`src/rtl/spi_adc_responder.sv`:
```
// SPI mode-0 responder that emulates a 12-bit two-channel ADC (start bit, sgl/odd/msbf, null bit, data).
// Optional ADC_LSBF_TAIL_EN macro adds the LSB-first tail after B0 when msbf=0.
//
// state      | meaning
// IDLE       | cs high, outputs quiet
// WAIT_START | cs low, waiting for the first mosi=1 on a rising sck
// CONFIG     | shifting in sgl, odd, msbf
// NULL_BIT   | next falling edge drives the null bit
// DATA       | B11..B0 driven MSB first on falling edges
// TAIL       | B1..B11 driven LSB first (macro builds only)
// HOLD       | frame payload done, miso held at 0 until cs rises
module spi_adc_responder #(
    parameter int SYNC_STAGES = 2
) (
    input  logic        clk,
    input  logic        reset,
    input  logic        sck,
    input  logic        cs,
    input  logic        mosi,
    input  logic [11:0] sample_ch0,
    input  logic [11:0] sample_ch1,
    output logic        miso,
    output logic        miso_oe,
    output logic        sample_ack,
    output logic        frame_done,
    output logic        frame_err,
    output logic [2:0]  cfg
);

    typedef enum logic [2:0] {
        IDLE,
        WAIT_START,
        CONFIG,
        NULL_BIT,
        DATA,
        TAIL,
        HOLD
    } state_t;

    logic [SYNC_STAGES-1:0] sck_sync_q, sck_sync_d;
    logic [SYNC_STAGES-1:0] cs_sync_q, cs_sync_d;
    logic [SYNC_STAGES-1:0] mosi_sync_q, mosi_sync_d;
    logic sck_prev_q, sck_prev_d;
    logic cs_prev_q, cs_prev_d;

    state_t      state_q, state_d;
    logic [3:0]  bit_cnt_q, bit_cnt_d;
    logic [1:0]  cfg_sh_q, cfg_sh_d;
    logic [2:0]  cfg_q, cfg_d;
    logic [11:0] hold_q, hold_d;
    logic        miso_q, miso_d;
    logic        miso_oe_q, miso_oe_d;
    logic        sample_ack_q, sample_ack_d;
    logic        frame_done_q, frame_done_d;
    logic        frame_err_q, frame_err_d;

    logic sck_s, cs_s, mosi_s;
    logic sck_rise, sck_fall, cs_rise, cs_fall;

    assign sck_s  = sck_sync_q[SYNC_STAGES-1];
    assign cs_s   = cs_sync_q[SYNC_STAGES-1];
    assign mosi_s = mosi_sync_q[SYNC_STAGES-1];

    assign sck_rise = sck_s & ~sck_prev_q;
    assign sck_fall = ~sck_s & sck_prev_q;
    assign cs_rise  = cs_s & ~cs_prev_q;
    assign cs_fall  = ~cs_s & cs_prev_q;

    always_comb begin
        sck_sync_d  = {sck_sync_q[SYNC_STAGES-2:0], sck};
        cs_sync_d   = {cs_sync_q[SYNC_STAGES-2:0], cs};
        mosi_sync_d = {mosi_sync_q[SYNC_STAGES-2:0], mosi};
        sck_prev_d  = sck_s;
        cs_prev_d   = cs_s;
    end

    always_comb begin
        state_d      = state_q;
        bit_cnt_d    = bit_cnt_q;
        cfg_sh_d     = cfg_sh_q;
        cfg_d        = cfg_q;
        hold_d       = hold_q;
        miso_d       = miso_q;
        miso_oe_d    = miso_oe_q;
        sample_ack_d = 1'b0;
        frame_done_d = 1'b0;
        frame_err_d  = 1'b0;

        // cs rise wins over any coincident sck edge
        if (state_q != IDLE && cs_rise) begin
            state_d   = IDLE;
            miso_d    = 1'b0;
            miso_oe_d = 1'b0;
            bit_cnt_d = 4'd0;
            case (state_q)
                CONFIG, NULL_BIT, DATA: frame_err_d  = 1'b1;
                TAIL, HOLD:             frame_done_d = 1'b1;
                default:                ;
            endcase
        end else begin
            case (state_q)
                IDLE: begin
                    if (cs_fall) begin
                        state_d   = WAIT_START;
                        miso_oe_d = 1'b1;
                        miso_d    = 1'b0;
                    end
                end
                WAIT_START: begin
                    if (sck_rise && mosi_s) begin
                        state_d   = CONFIG;
                        bit_cnt_d = 4'd0;
                    end
                end
                CONFIG: begin
                    if (sck_rise) begin
                        if (bit_cnt_q == 4'd2) begin
                            cfg_d        = {cfg_sh_q, mosi_s};
                            hold_d       = cfg_sh_q[0] ? sample_ch1 : sample_ch0;
                            sample_ack_d = 1'b1;
                            state_d      = NULL_BIT;
                            bit_cnt_d    = 4'd0;
                        end else begin
                            cfg_sh_d  = {cfg_sh_q[0], mosi_s};
                            bit_cnt_d = bit_cnt_q + 4'd1;
                        end
                    end
                end
                NULL_BIT: begin
                    if (sck_fall) begin
                        miso_d    = 1'b0;
                        state_d   = DATA;
                        bit_cnt_d = 4'd11;
                    end
                end
                DATA: begin
                    if (sck_fall) begin
                        miso_d = hold_q[bit_cnt_q];
                        if (bit_cnt_q == 4'd0) begin
`ifdef ADC_LSBF_TAIL_EN
                            if (!cfg_q[0]) begin
                                state_d   = TAIL;
                                bit_cnt_d = 4'd1;
                            end else begin
                                state_d   = HOLD;
                                bit_cnt_d = 4'd0;
                            end
`else
                            state_d   = HOLD;
                            bit_cnt_d = 4'd0;
`endif
                        end else begin
                            bit_cnt_d = bit_cnt_q - 4'd1;
                        end
                    end
                end
`ifdef ADC_LSBF_TAIL_EN
                TAIL: begin
                    if (sck_fall) begin
                        miso_d = hold_q[bit_cnt_q];
                        if (bit_cnt_q == 4'd11) begin
                            state_d   = HOLD;
                            bit_cnt_d = 4'd0;
                        end else begin
                            bit_cnt_d = bit_cnt_q + 4'd1;
                        end
                    end
                end
`endif
                HOLD: begin
                    // last payload bit stays valid until the following falling edge
                    if (sck_fall) begin
                        miso_d = 1'b0;
                    end
                end
                default: begin
                    state_d   = IDLE;
                    miso_d    = 1'b0;
                    miso_oe_d = 1'b0;
                    bit_cnt_d = 4'd0;
                end
            endcase
        end
    end

    always_ff @(posedge clk) begin
        if (reset) begin
            sck_sync_q   <= '0;
            cs_sync_q    <= '0;
            mosi_sync_q  <= '0;
            sck_prev_q   <= 1'b0;
            cs_prev_q    <= 1'b0;
            state_q      <= IDLE;
            bit_cnt_q    <= 4'd0;
            cfg_sh_q     <= 2'b00;
            cfg_q        <= 3'b000;
            hold_q       <= 12'h000;
            miso_q       <= 1'b0;
            miso_oe_q    <= 1'b0;
            sample_ack_q <= 1'b0;
            frame_done_q <= 1'b0;
            frame_err_q  <= 1'b0;
        end else begin
            sck_sync_q   <= sck_sync_d;
            cs_sync_q    <= cs_sync_d;
            mosi_sync_q  <= mosi_sync_d;
            sck_prev_q   <= sck_prev_d;
            cs_prev_q    <= cs_prev_d;
            state_q      <= state_d;
            bit_cnt_q    <= bit_cnt_d;
            cfg_sh_q     <= cfg_sh_d;
            cfg_q        <= cfg_d;
            hold_q       <= hold_d;
            miso_q       <= miso_d;
            miso_oe_q    <= miso_oe_d;
            sample_ack_q <= sample_ack_d;
            frame_done_q <= frame_done_d;
            frame_err_q  <= frame_err_d;
        end
    end

    assign miso       = miso_q;
    assign miso_oe    = miso_oe_q;
    assign sample_ack = sample_ack_q;
    assign frame_done = frame_done_q;
    assign frame_err  = frame_err_q;
    assign cfg        = cfg_q;

endmodule
```
`config.mk`:
```
export PLATFORM = asap7
export DESIGN_NAME = spi_adc_responder
export DESIGN_NICKNAME = d
export VERILOG_FILES = /design/src/rtl/spi_adc_responder.sv
export SDC_FILE = /design/constraint.sdc
export NUM_CORES = 1
export LEC_CHECK = 0
export BUFFER_PORTS_ARGS = -buffer_cell BUFx2_ASAP7_75t_R
export CORE_MARGIN = 1
export CORE_UTILIZATION = 57
export CORNER = BC
export CTS_CLUSTER_SIZE = 14
export DETAILED_ROUTE_END_ITERATION = 6
export PLACE_DENSITY = 0.81
export SKIP_LAST_GASP = 1
export SLEW_MARGIN = 30
export SYNTH_ARGS = -nofsm -noshare
export SYNTH_HDL_FRONTEND = slang
export SYNTH_SLANG_ARGS = --single-unit
```
`constraint.sdc`:
```
# times in ps, capacitances in fF
create_clock -name clk -period 210 [get_ports clk]
set_input_delay 31.5 -clock clk [delete_from_list [all_inputs] [get_ports clk]]
set_output_delay 31.5 -clock clk [all_outputs]
set_load 1 [all_outputs]
```
# Word level (Yosys, flattened, before mapping)
# Cells that the tools add are included.
# word_totals
ff_bits	37
input_bits	29
out_inout_bits	8
word_cells	96
# op_classes
add_sub_neg	2
magnitude_cmp	1
n_eq_ne	15
n_mux	27
n_bitwise	16
n_reduce_logical	20
# ops
cell	count
4-bit 2-to-1 mux	6
3-bit 2-to-1 mux	7
4-bit case mux with 5 select lines	1
3-bit case mux with 6 select lines	1
2-bit != test (second input constant)	7
12-bit 2-to-1 mux	1
1-bit inverter	12
4-bit AND reduction	3
2-bit OR reduction	6
3-bit equality test (second input constant)	3
1-bit 2-to-1 mux	8
8-bit AND reduction	1
3-bit by 2-bit equality test with 1-bit output (second input constant)	2
4-bit by 5-bit < comparator with 1-bit output (second input constant)	1
5-bit AND reduction	1
5-bit OR reduction	1
4-bit by 1-bit adder with 4-bit output (second input constant)	1
1-bit bitwise AND	4
1-bit binary-select mux with 4-bit select	1
4-bit by 2-bit equality test with 1-bit output (second input constant)	1
4-bit logical NOT	1
1-bit case mux with 4 select lines	1
4-bit OR reduction	1
4-bit by 1-bit subtractor with 4-bit output (second input constant)	1
other kinds (8)	9

# Logic depth before layout (Yosys ltp)
# Gate-level depths: netlist (run 1).
# logic_depth
depth_word	5
ltp_mapped	8

# Worst setup path after synthesis (run 1)
# No wires, ideal clock.
# synth_timing
path_type	flip-flop to flip-flop
startpoint	register state_q[0]
endpoint	register bit_cnt_q[0]
arrival_time_ps	180.5
t_required_ps	194.8
setup_slack_ps	14.3
path_stages_with_launch	8
synth_period_minus_slack_ps	195.7
cell_sequence	DFFHQNx1 -> NAND2x1 -> OR2x2 -> AND2x2 -> OA222x2 -> BUFx6f -> AO221x1 -> AND3x2
# synth_between
elab_chain_len	4
# synth_rtl
item	line_no	source
start: declaration	46	state_t state_q, state_d;
start signal: assignment	209	state_q <= state_d;
3-bit equality test / 3-bit logical NOT (equally long branches)	101	case (state_q)
2-bit OR reduction (no line)	n/a	
1-bit inverter (no line)	n/a	
5-bit AND reduction (no line)	n/a	
end signal: assignment	210	bit_cnt_q <= bit_cnt_d;
end: declaration	47	logic [3:0] bit_cnt_q, bit_cnt_d;
# Parallel ways exist; a longest one is shown, timed or not.
# A chain may end at the register's enable or synchronous reset.

# Final worst setup path (run 1)
# layout_timing
startpoint	register state_q[2]
endpoint	register bit_cnt_q[0]
# Same word-level chain as after synthesis.

==> results of run 1 <==
logic make-up after synthesis:
family	count (synthesis)
flip-flops	37
buffers and inverters	46
AND/OR/NAND/NOR	94
XOR/XNOR	2
AO/OA/AOI/OAI	71
metal layers:
| layer | share of wire | global-route usage |
|---|---|---|
| M7 | 0 | 0 |
| M5 | 0.039 | 0.0296 |
| M4 | 0.084 | 0.0297 |
| M2 | 0.40 | 0.171 |
| M6 | 0 | 0 |
| M3 | 0.48 | 0.139 |
timing repair:
action / 4_1_cts / 5_1_grt
hold buffers: 3 / 0
setup buffers: 0 / 0
hold endpoints to repair: 3 / 0
registers in the layout, indices dropped and copies added, names as in the netlist:
signal,flops
miso_oe,1
frame_err,1
cs_sync_q,2
state_q,3
miso,1
sck_prev_q,1
frame_done,1
cfg_sh_q,2
sample_ack,1
hold_q,12
mosi_sync_q,2
cfg,3
sck_sync_q,2
cs_prev_q,1
bit_cnt_q,4
cell usage after synthesis (all sizes together) (2+ instances only):
| cell type | count |
|---|---|
| OR3 | 8 |
| XOR2 | 2 |
| OA211 | 32 |
| AND2 | 20 |
| AND3 | 11 |
| NAND3 | 2 |
| OR2 | 5 |
| AO32 | 3 |
| NOR2 | 18 |
| AOI21 | 3 |
| INV | 29 |
| DFFHQN | 37 |
| AO21 | 20 |
| AO221 | 3 |
| BUF | 17 |
| OA21 | 6 |
| NAND2 | 29 |
power groups by stage:
stage	Clock (W)	Combinational, W	Sequential (W)
2_1_floorplan	0	0.000212	0.000305
3_3_place_gp	0	0.000244	0.000305
3_5_place_dp	0	0.000246	0.000306
4_1_cts	0.000207	0.000248	0.000295
5_1_grt	0.000213	0.000258	0.000296
6_report	0.000205	0.000249	0.000295
layout make-up:
cell class | instances | area, sq um | share of cell area
clock inverter | 2 | 0.175 | 0.00495
tap | 52 | 1.52 | 0.0429
timing repair buffer | 54 | 4.21 | 0.119
sequential | 37 | 10.8 | 0.305
clock buffer | 6 | 0.802 | 0.0227
multi-input combinational | 167 | 16.6 | 0.469
inverter | 29 | 1.27 | 0.0359
through the flow:
step / utilization / cell area [sq um] / hold WS (ps)
after floorplan: - / 30.2 / 32.8
after global placement: 0.673 / 34.2 / 32.9
after detailed placement: 0.673 / 34.2 / 33.8
after CTS: 0.696 / 35.4 / 4.50
after global routing: 0.696 / 35.4 / 4.34
final: 0.696 / 35.4 / 4.69
path summary, 6_finish.rpt:
kind	depth (start not counted)	slack, ps	from	endpoint
setup / recovery	6	14	state_q[2]$_SDFFE_PP0P_	bit_cnt_q[0]$_SDFFE_PP0P_
hold / removal	2	5	reset	mosi_sync_q[1]$_SDFF_PP0_
setup reg to reg	6	14	state_q[2]$_SDFFE_PP0P_	bit_cnt_q[0]$_SDFFE_PP0P_
hold reg to reg	1	35	cs_sync_q[0]$_SDFF_PP0_	cs_sync_q[1]$_SDFF_PP0_
==> flow_metrics.tcl, run 1 <==
set metrics [dict create \
    cts-buffers-inserted 5 \
    wl_um 509 \
    final_cell_mix "BUFx2, DFFHQNx1, OA211x2" \
    cts_tree "built" \
    ys_async_sr_fraction 0 \
    synthFlopType "DFFHQNx1" \
    max_freq_mhz 5100 \
    synth_cell_types 25 \
    start_util 0.595 \
    vias_per_cell 6.39 \
    num-fill-cells 272 \
    yosys-top-cells-area "DFFHQNx1, OA211x2, NAND2x1, AND2x2, AO21x1" \
    track_usage 0.0755 \
    place_ws_ps 14.0 \
    drive_gt1_frac 0.441 \
    power_per_cell_area_mw_per_mm2 21200 \
    fp-row-count 26 \
    synth_comb_area_leader "simple AND/OR/NAND/NOR gates" \
    worst_slew_pin_slew_ps 85.6 \
    setup_viol 0 \
    slowest_delay_ps 57 \
    clock_power_share 0.274 \
    dp_hpwl_um 390 \
    clkSinkCount 37 \
    setup_ws_ps 14.1 \
    path_clk_slew_ps 30 \
    synthAdderAreaFrac 0 \
    place.gp.congestion 0.527 \
    yosys.area_share.xor_xnor 0.0106 \
    grt_setup_unrepaired "no" \
    cts_buffer_depth 2 \
    critPathTopFamily "simple AND/OR/NAND/NOR gates" \
    postSynthAreaPerCell_sq_um 0.121 \
    num_vias 2216 \
    die_w_um 9.28 \
    nets 323 \
    ctsRootBufferMaster "BUFx2" \
    route.detailed.drc 0 \
    grt_pass1_vias 2090 \
    power_w 0.000749 \
    htreeDepth 2 \
    core_sq_um 50.8 \
    area_delta_synth_final_pct 17.0 \
    routedWlPerCell_um 1.47 \
    netSwitchingPower_w 0.000235 \
    pin_count 37 \
    wl_m2_um 203 \
    worstPathCellList "NAND2x1, OR2x2, AND2x2, OA222x2, AO221x1, AND3x2" \
    grt_pass1_wl_um 860 \
    cp_max_fo 7 \
    cp_slowest_cell "DFFHQNx1" \
    layoutNonFillerInstCount 347 \
    cap_viol_max_count 0 \
    yosysTopAreaCell "DFFHQNx1" \
    p_leak_nw 24.5 \
    hold_viol 0 \
    skew_ps 4.56 \
    drv_slew 0 \
    start_kind "flop" \
    dr_wl_m4_um 43 \
    vdd_drop_max_uv 6620 \
    dr.pass1.iters 3 \
    worstPathRequired_ps 242 \
    dp.cells 336 \
    status "finished, final reports clean" \
    ctsResizeCount 0 \
    synthesis.area_sq_um 30.2 \
    yosys.area_share.simple 0.278 \
    yosysWarnings 1 \
    setup_tns_ps 0 \
    ys_ff_latch 37 \
    crit_type "reg2reg" \
    drt_iter0_markers 31 \
    diodes 0 \
    synth_top_cell_area_share 0.357 \
    cp-end-kind "flop" \
    clkLatencyLatePin_ps 41 \
    period_minus_slack_ps 196 \
    grt-ovfl-total 0 \
    fp.dieH_um 9.28 \
    final_common_cell "BUFx2" \
    crit_arrival_ps 228 \
    switching_share 0.314 \
    intPower_w 0.000514 \
    wl_m3_um 242 \
    period_share 0.933 \
    relSlewSlack 0.732 \
    synth-compound-area-share 0.261 \
    seq_area_frac_synth 0.357 \
    syn-num-nets 279 \
    dieArea_sq_um 86.1 \
    hold_path_class "in2reg" \
    synthCells 250 \
    critical_path_buf_inv_count 0 \
    pwr-share-comb 0.333 \
    grt_max_degree 32 \
    ant_nets 0 \
    io_buffers 36 \
    power_frac_seq 0.394 \
]
Note: power is estimated with default switching activity, not from simulation.
==> run 2: changes to the inputs <==
--- a/config.mk
+++ b/config.mk
@@ -5,6 +5,7 @@
 export SDC_FILE = /design/constraint.sdc
 export NUM_CORES = 1
 export LEC_CHECK = 0
+export ABC_CLOCK_PERIOD_IN_PS = 210
 export BUFFER_PORTS_ARGS = -buffer_cell BUFx2_ASAP7_75t_R
 export CORE_MARGIN = 1
 export CORE_UTILIZATION = 57
==> constraint.sdc (replaced) <==
# times in ps, capacitances in fF
create_clock -name clk -period 210 [get_ports clk]
set_input_delay 52.5 -clock clk [delete_from_list [all_inputs] [get_ports clk]]
set_output_delay 52.5 -clock clk [all_outputs]
set_load 1 [all_outputs]
==> flow_metrics.tcl, run 2 (synthesized netlist as in run 1, its figures left out) <==
set metrics [dict create \
    worstPathRequired_ps 242 \
    grt_max_degree 32 \
    hold_path_class "in2reg" \
    dieArea_sq_um 86.1 \
    largest_reg_flops 12 \
    worst_slew_pin_slew_ps 78.0 \
    post-cts-setup-buffers 0 \
    pin_count 37 \
    status "finished, final reports clean" \
    grt_pass1_vias 2040 \
    die_w_um 9.28 \
    hold_viol 0 \
    cts-hold-fix-buffers 0 \
    final_common_cell "BUFx2" \
    clkLatencyLatePin_ps 40 \
    cap_viol_max_count 0 \
    drive_gt1_frac 0.437 \
    vdd_drop_max_uv 4520 \
    skew_ps 4.03 \
    num_vias 2202 \
    wl_m3_um 238 \
    crit_type "reg2reg" \
    grt_pass1_wl_um 863 \
    diodes 0 \
    routed.top_layer "M5" \
    routedWlPerCell_um 1.46 \
    core_sq_um 50.8 \
    grt-ovfl-total 0 \
    grt_setup_unrepaired "no" \
    crit_arrival_ps 227 \
    placed_cell_area_sq_um 34.3 \
    htreeDepth 2 \
    dr.pass1.iters 4 \
    cts-buffers-inserted 5 \
    relSlewSlack 0.756 \
    period_share 0.930 \
    cts_buffer_depth 2 \
    final_cell_mix "BUFx2, DFFHQNx1, OA211x2" \
    fp.dieH_um 9.28 \
    vias_per_cell 6.38 \
    fp-row-count 26 \
    ctsRootBufferMaster "BUFx2" \
    area_delta_synth_final_pct 15.4 \
    path_clk_slew_ps 30 \
    clkSinkCount 37 \
    largest-register "hold_q" \
    ant_nets 0 \
    track_usage 0.0763 \
    period_minus_slack_ps 195 \
    wl_m2_um 194 \
    io_buffers 36 \
    drt_iter0_markers 56 \
    dr_wl_m4_um 49 \
    cp-end-kind "flop" \
    place.gp.congestion 0.528 \
    route.detailed.drc 0 \
    hold_ws_ps 20.1 \
    setup_viol 0 \
    setup_tns_ps 0 \
    start_util 0.595 \
    final_area_sq_um 34.9 \
    cp_max_fo 7 \
    cts_tree "built" \
    p_leak_nw 24.0 \
    power_per_cell_area_mw_per_mm2 19700 \
    ctsResizeCount 0 \
    wl_um 502 \
    drv_slew 0 \
    reg_top3 "hold_q (12), bit_cnt_q (4)" \
    max_freq_mhz 5120 \
    dp_hpwl_um 387 \
    nets 321 \
    start_kind "flop" \
]
-- run 2: changes by cell type in the layout (fill, tap and decap cells not counted), sizes merged --
cell / before / now
BUF: 60 / 57
INV: 31 / 32
-- run 2: cell type report --
class                           instances  area, sq um
Timing Repair Buffer                   52         4.08
Tap cell                               52         1.52
Clock buffer                            5        0.365
Sequential cell                        37         10.8
Clock inverter                          3        0.262
Fill cell                             279         15.9
Inverter                               29         1.27
Multi-Input combinational cell        167         16.6
-- run 2: layer usage --
layer / up-vias / global-route usage
M1: 930 / -
M2: 1124 / 0.169
M3: 125 / 0.142
M4: 23 / 0.0321
M5: 0 / 0.0311
M6: 0 / 0
M7: - / 0
-- run 2: worst paths after layout --
path                            depth (start not counted)                         to  slack, ps               startpoint
worst min-delay path                                    2  mosi_sync_q[0]$_SDFF_PP0_         20                     mosi
worst max-delay path                                    6  bit_cnt_q[0]$_SDFFE_PP0P_         15  state_q[2]$_SDFFE_PP0P_
worst min register to register                          1    cs_sync_q[1]$_SDFF_PP0_         34  cs_sync_q[0]$_SDFF_PP0_
worst max register to register                          6  bit_cnt_q[0]$_SDFFE_PP0P_         15  state_q[2]$_SDFFE_PP0P_
-- run 2: critical path, stage by stage, from the launching register on --
cell	delay (ps)
DFFHQNx1	56
NAND2x1	21
OR2x2	19
AND2x2	14
OA222x2	34
AO221x1	20
AND3x2	20
-- run 2: power breakdown --
part / total [W] / switching (W) / internal (W)
logic: 0.000247 / 0.000120 / 0.000127
registers: 0.000295 / 0.0000112 / 0.000284
clock network: 0.000145 / 0.000102 / 0.0000426
-- run 2: through the flow --
stage	setup WS (ps)	power (W)	util	cells
floorplan	14.3	0.000517	-	250
finish	14.8	0.000687	0.687	345
global placement	16.7	0.000550	0.675	337
detailed placement	15.9	0.000552	0.675	337
CTS	14.8	0.000690	0.687	345
global route	10.9	0.000709	0.687	345
==> run 3: changes to the inputs <==
--- a/config.mk
+++ b/config.mk
@@ -5,14 +5,14 @@
 export SDC_FILE = /design/constraint.sdc
 export NUM_CORES = 1
 export LEC_CHECK = 0
-export ABC_CLOCK_PERIOD_IN_PS = 210
+export ABC_CLOCK_PERIOD_IN_PS = 170
 export BUFFER_PORTS_ARGS = -buffer_cell BUFx2_ASAP7_75t_R
 export CORE_MARGIN = 1
-export CORE_UTILIZATION = 57
+export CORE_UTILIZATION = 51
 export CORNER = BC
 export CTS_CLUSTER_SIZE = 14
 export DETAILED_ROUTE_END_ITERATION = 6
-export PLACE_DENSITY = 0.81
+export PLACE_DENSITY = 0.77
 export SKIP_LAST_GASP = 1
 export SLEW_MARGIN = 30
 export SYNTH_ARGS = -nofsm -noshare
==> constraint.sdc (replaced) <==
# times in ps, capacitances in fF
create_clock -name clk -period 170 [get_ports clk]
set_input_delay 42.5 -clock clk [delete_from_list [all_inputs] [get_ports clk]]
set_output_delay 42.5 -clock clk [all_outputs]
set_load 0.5 [all_outputs]
==> flow_metrics.tcl, run 3 (synthesized netlist as in run 1, its figures left out) <==
set metrics [dict create \
    status "complete, but fails checks" \
    violations "setup timing" \
    crit_arrival_ps 225 \
    reg_top3 "hold_q (12), bit_cnt_q (4)" \
    htreeDepth 2 \
    hold_viol 0 \
    core_sq_um 58.0 \
    grt-ovfl-total 0 \
    nets 344 \
    power_per_cell_area_mw_per_mm2 25200 \
    cp_slowest_cell "DFFHQNx2" \
    seq_area_sq_um 10.8 \
    dr.pass1.iters 4 \
    fp-row-count 28 \
    period_share 1.14 \
    io_buffers 36 \
    worstPathCellList "BUFx6f, NAND2x2, OR2x2, AND2x2, OA222x2, AO221x1, AND3x2" \
    wl_m2_um 203 \
    diodes 0 \
    largest-register "hold_q" \
    num_vias 2277 \
    cts_tree "built" \
    wl_um 521 \
    ant_nets 0 \
    p_leak_nw 28.4 \
    crit_type "reg2reg" \
    slowest_delay_ps 54 \
    cts-hold-fix-buffers 0 \
    worstPathRequired_ps 202 \
    grt_setup_unrepaired "yes" \
    worst_slew_pin_slew_ps 73.0 \
    dp_hpwl_um 411 \
    area_delta_synth_final_pct 26.1 \
    skew_ps 3.96 \
    drive_gt1_frac 0.509 \
    relSlewSlack 0.772 \
    fin_util 0.657 \
    placed_cell_area_sq_um 36.9 \
    drv_slew 0 \
    die_w_um 9.70 \
    start_kind "flop" \
    setup_ws_ps -23.5 \
    num-fill-cells 321 \
    cp_max_fo 7 \
    place.gp.congestion 0.597 \
    grt_pass1_vias 2258 \
    pin_count 37 \
    cts-buffers-inserted 5 \
    final_area_sq_um 38.1 \
    hold_path_class "in2reg" \
    final_cell_mix "BUFx2, DFFHQNx1, OA211x2" \
    largest_reg_flops 12 \
    cts_buffer_depth 2 \
    wl_m3_um 244 \
    vdd_drop_max_uv 6600 \
    cap_viol_max_count 0 \
    fp.dieH_um 9.70 \
    setup_tns_ps -283 \
    track_usage 0.0708 \
    multi_input_area_sq_um 17.2 \
    grt_max_degree 21 \
    path_clk_slew_ps 30 \
    clkLatencyLatePin_ps 40 \
    cp-end-kind "flop" \
    clkSinkCount 37 \
    start_util 0.521 \
    drt_iter0_markers 56 \
    dieArea_sq_um 94.1 \
    routedWlPerCell_um 1.40 \
    critPathTopFamily "simple AND/OR/NAND/NOR gates" \
    critical_path_buf_inv_count 1 \
    hold_ws_ps 10.2 \
    layoutNonFillerInstCount 372 \
    dr_wl_m4_um 47 \
    period_minus_slack_ps 193 \
    route.detailed.drc 0 \
    grt_pass1_wl_um 891 \
    dp.cells 361 \
    ctsRootBufferMaster "BUFx2" \
    vias_per_cell 6.12 \
    max_freq_mhz 5170 \
    setup_viol 26 \
    final_common_cell "BUFx2" \
]
==> run 3: cell types whose count changed in the layout (fill, tap and decap cells not counted), sizes merged <==
| cell | previous run | this run |
|---|---|---|
| BUF | 57 | 80 |
==> run 3: metrics by stage <==
stage | setup slack [ps] | total power, W
after global placement | -26.1 | 0.000749
final | -23.5 | 0.000960
after CTS | -23.5 | 0.000938
after floorplan | -19.2 | 0.000650
after detailed placement | -28.2 | 0.000752
after global routing | -28.1 | 0.000987
==> run 3: worst paths after layout <==
| path | startpoint | to | slack [ps] | cells after the start |
|---|---|---|---|---|
| max reg2reg | state_q[0]$_SDFFE_PP0P_ | bit_cnt_q[0]$_SDFFE_PP0P_ | -23 | 7 |
| max | state_q[0]$_SDFFE_PP0P_ | bit_cnt_q[0]$_SDFFE_PP0P_ | -23 | 7 |
| min reg2reg | cs_sync_q[0]$_SDFF_PP0_ | cs_sync_q[1]$_SDFF_PP0_ | 34 | 1 |
| min | cs | cs_sync_q[0]$_SDFF_PP0_ | 10 | 2 |
==> run 3: layout make-up <==
cell class | instances | area share
Multi-Input combinational cell | 167 | 0.450
Sequential cell | 37 | 0.284
Timing Repair Buffer | 75 | 0.172
Tap cell | 56 | 0.0429
Inverter | 29 | 0.0337
Clock buffer | 5 | 0.00957
Clock inverter | 3 | 0.00689
==> run 3: layer usage <==
layer / share of wire / GRT usage / up-vias
M2: 0.39 / 0.150 / 1169
M5: 0.048 / 0.0330 / 0
M1: - / - / 974
M3: 0.47 / 0.136 / 106
M4: 0.090 / 0.0287 / 28
M6: 0 / 0 / 0
M7: 0 / 0 / -
==> run 3: power by group <==
| group | switching [W] | internal [W] |
|---|---|---|
| Sequential | 0.0000174 | 0.000352 |
| Combinational | 0.000178 | 0.000235 |
| Clock | 0.000125 | 0.0000526 |
| Total | 0.000320 | 0.000640 |
==> run 3: timing repair <==
item | CTS | global route
hold endpoints to repair | 0 | 0
setup endpoints to repair | 22 | 25
setup buffers | 1 | 2
gates resized for setup | 4 | 2
pin swaps | 1 | 7
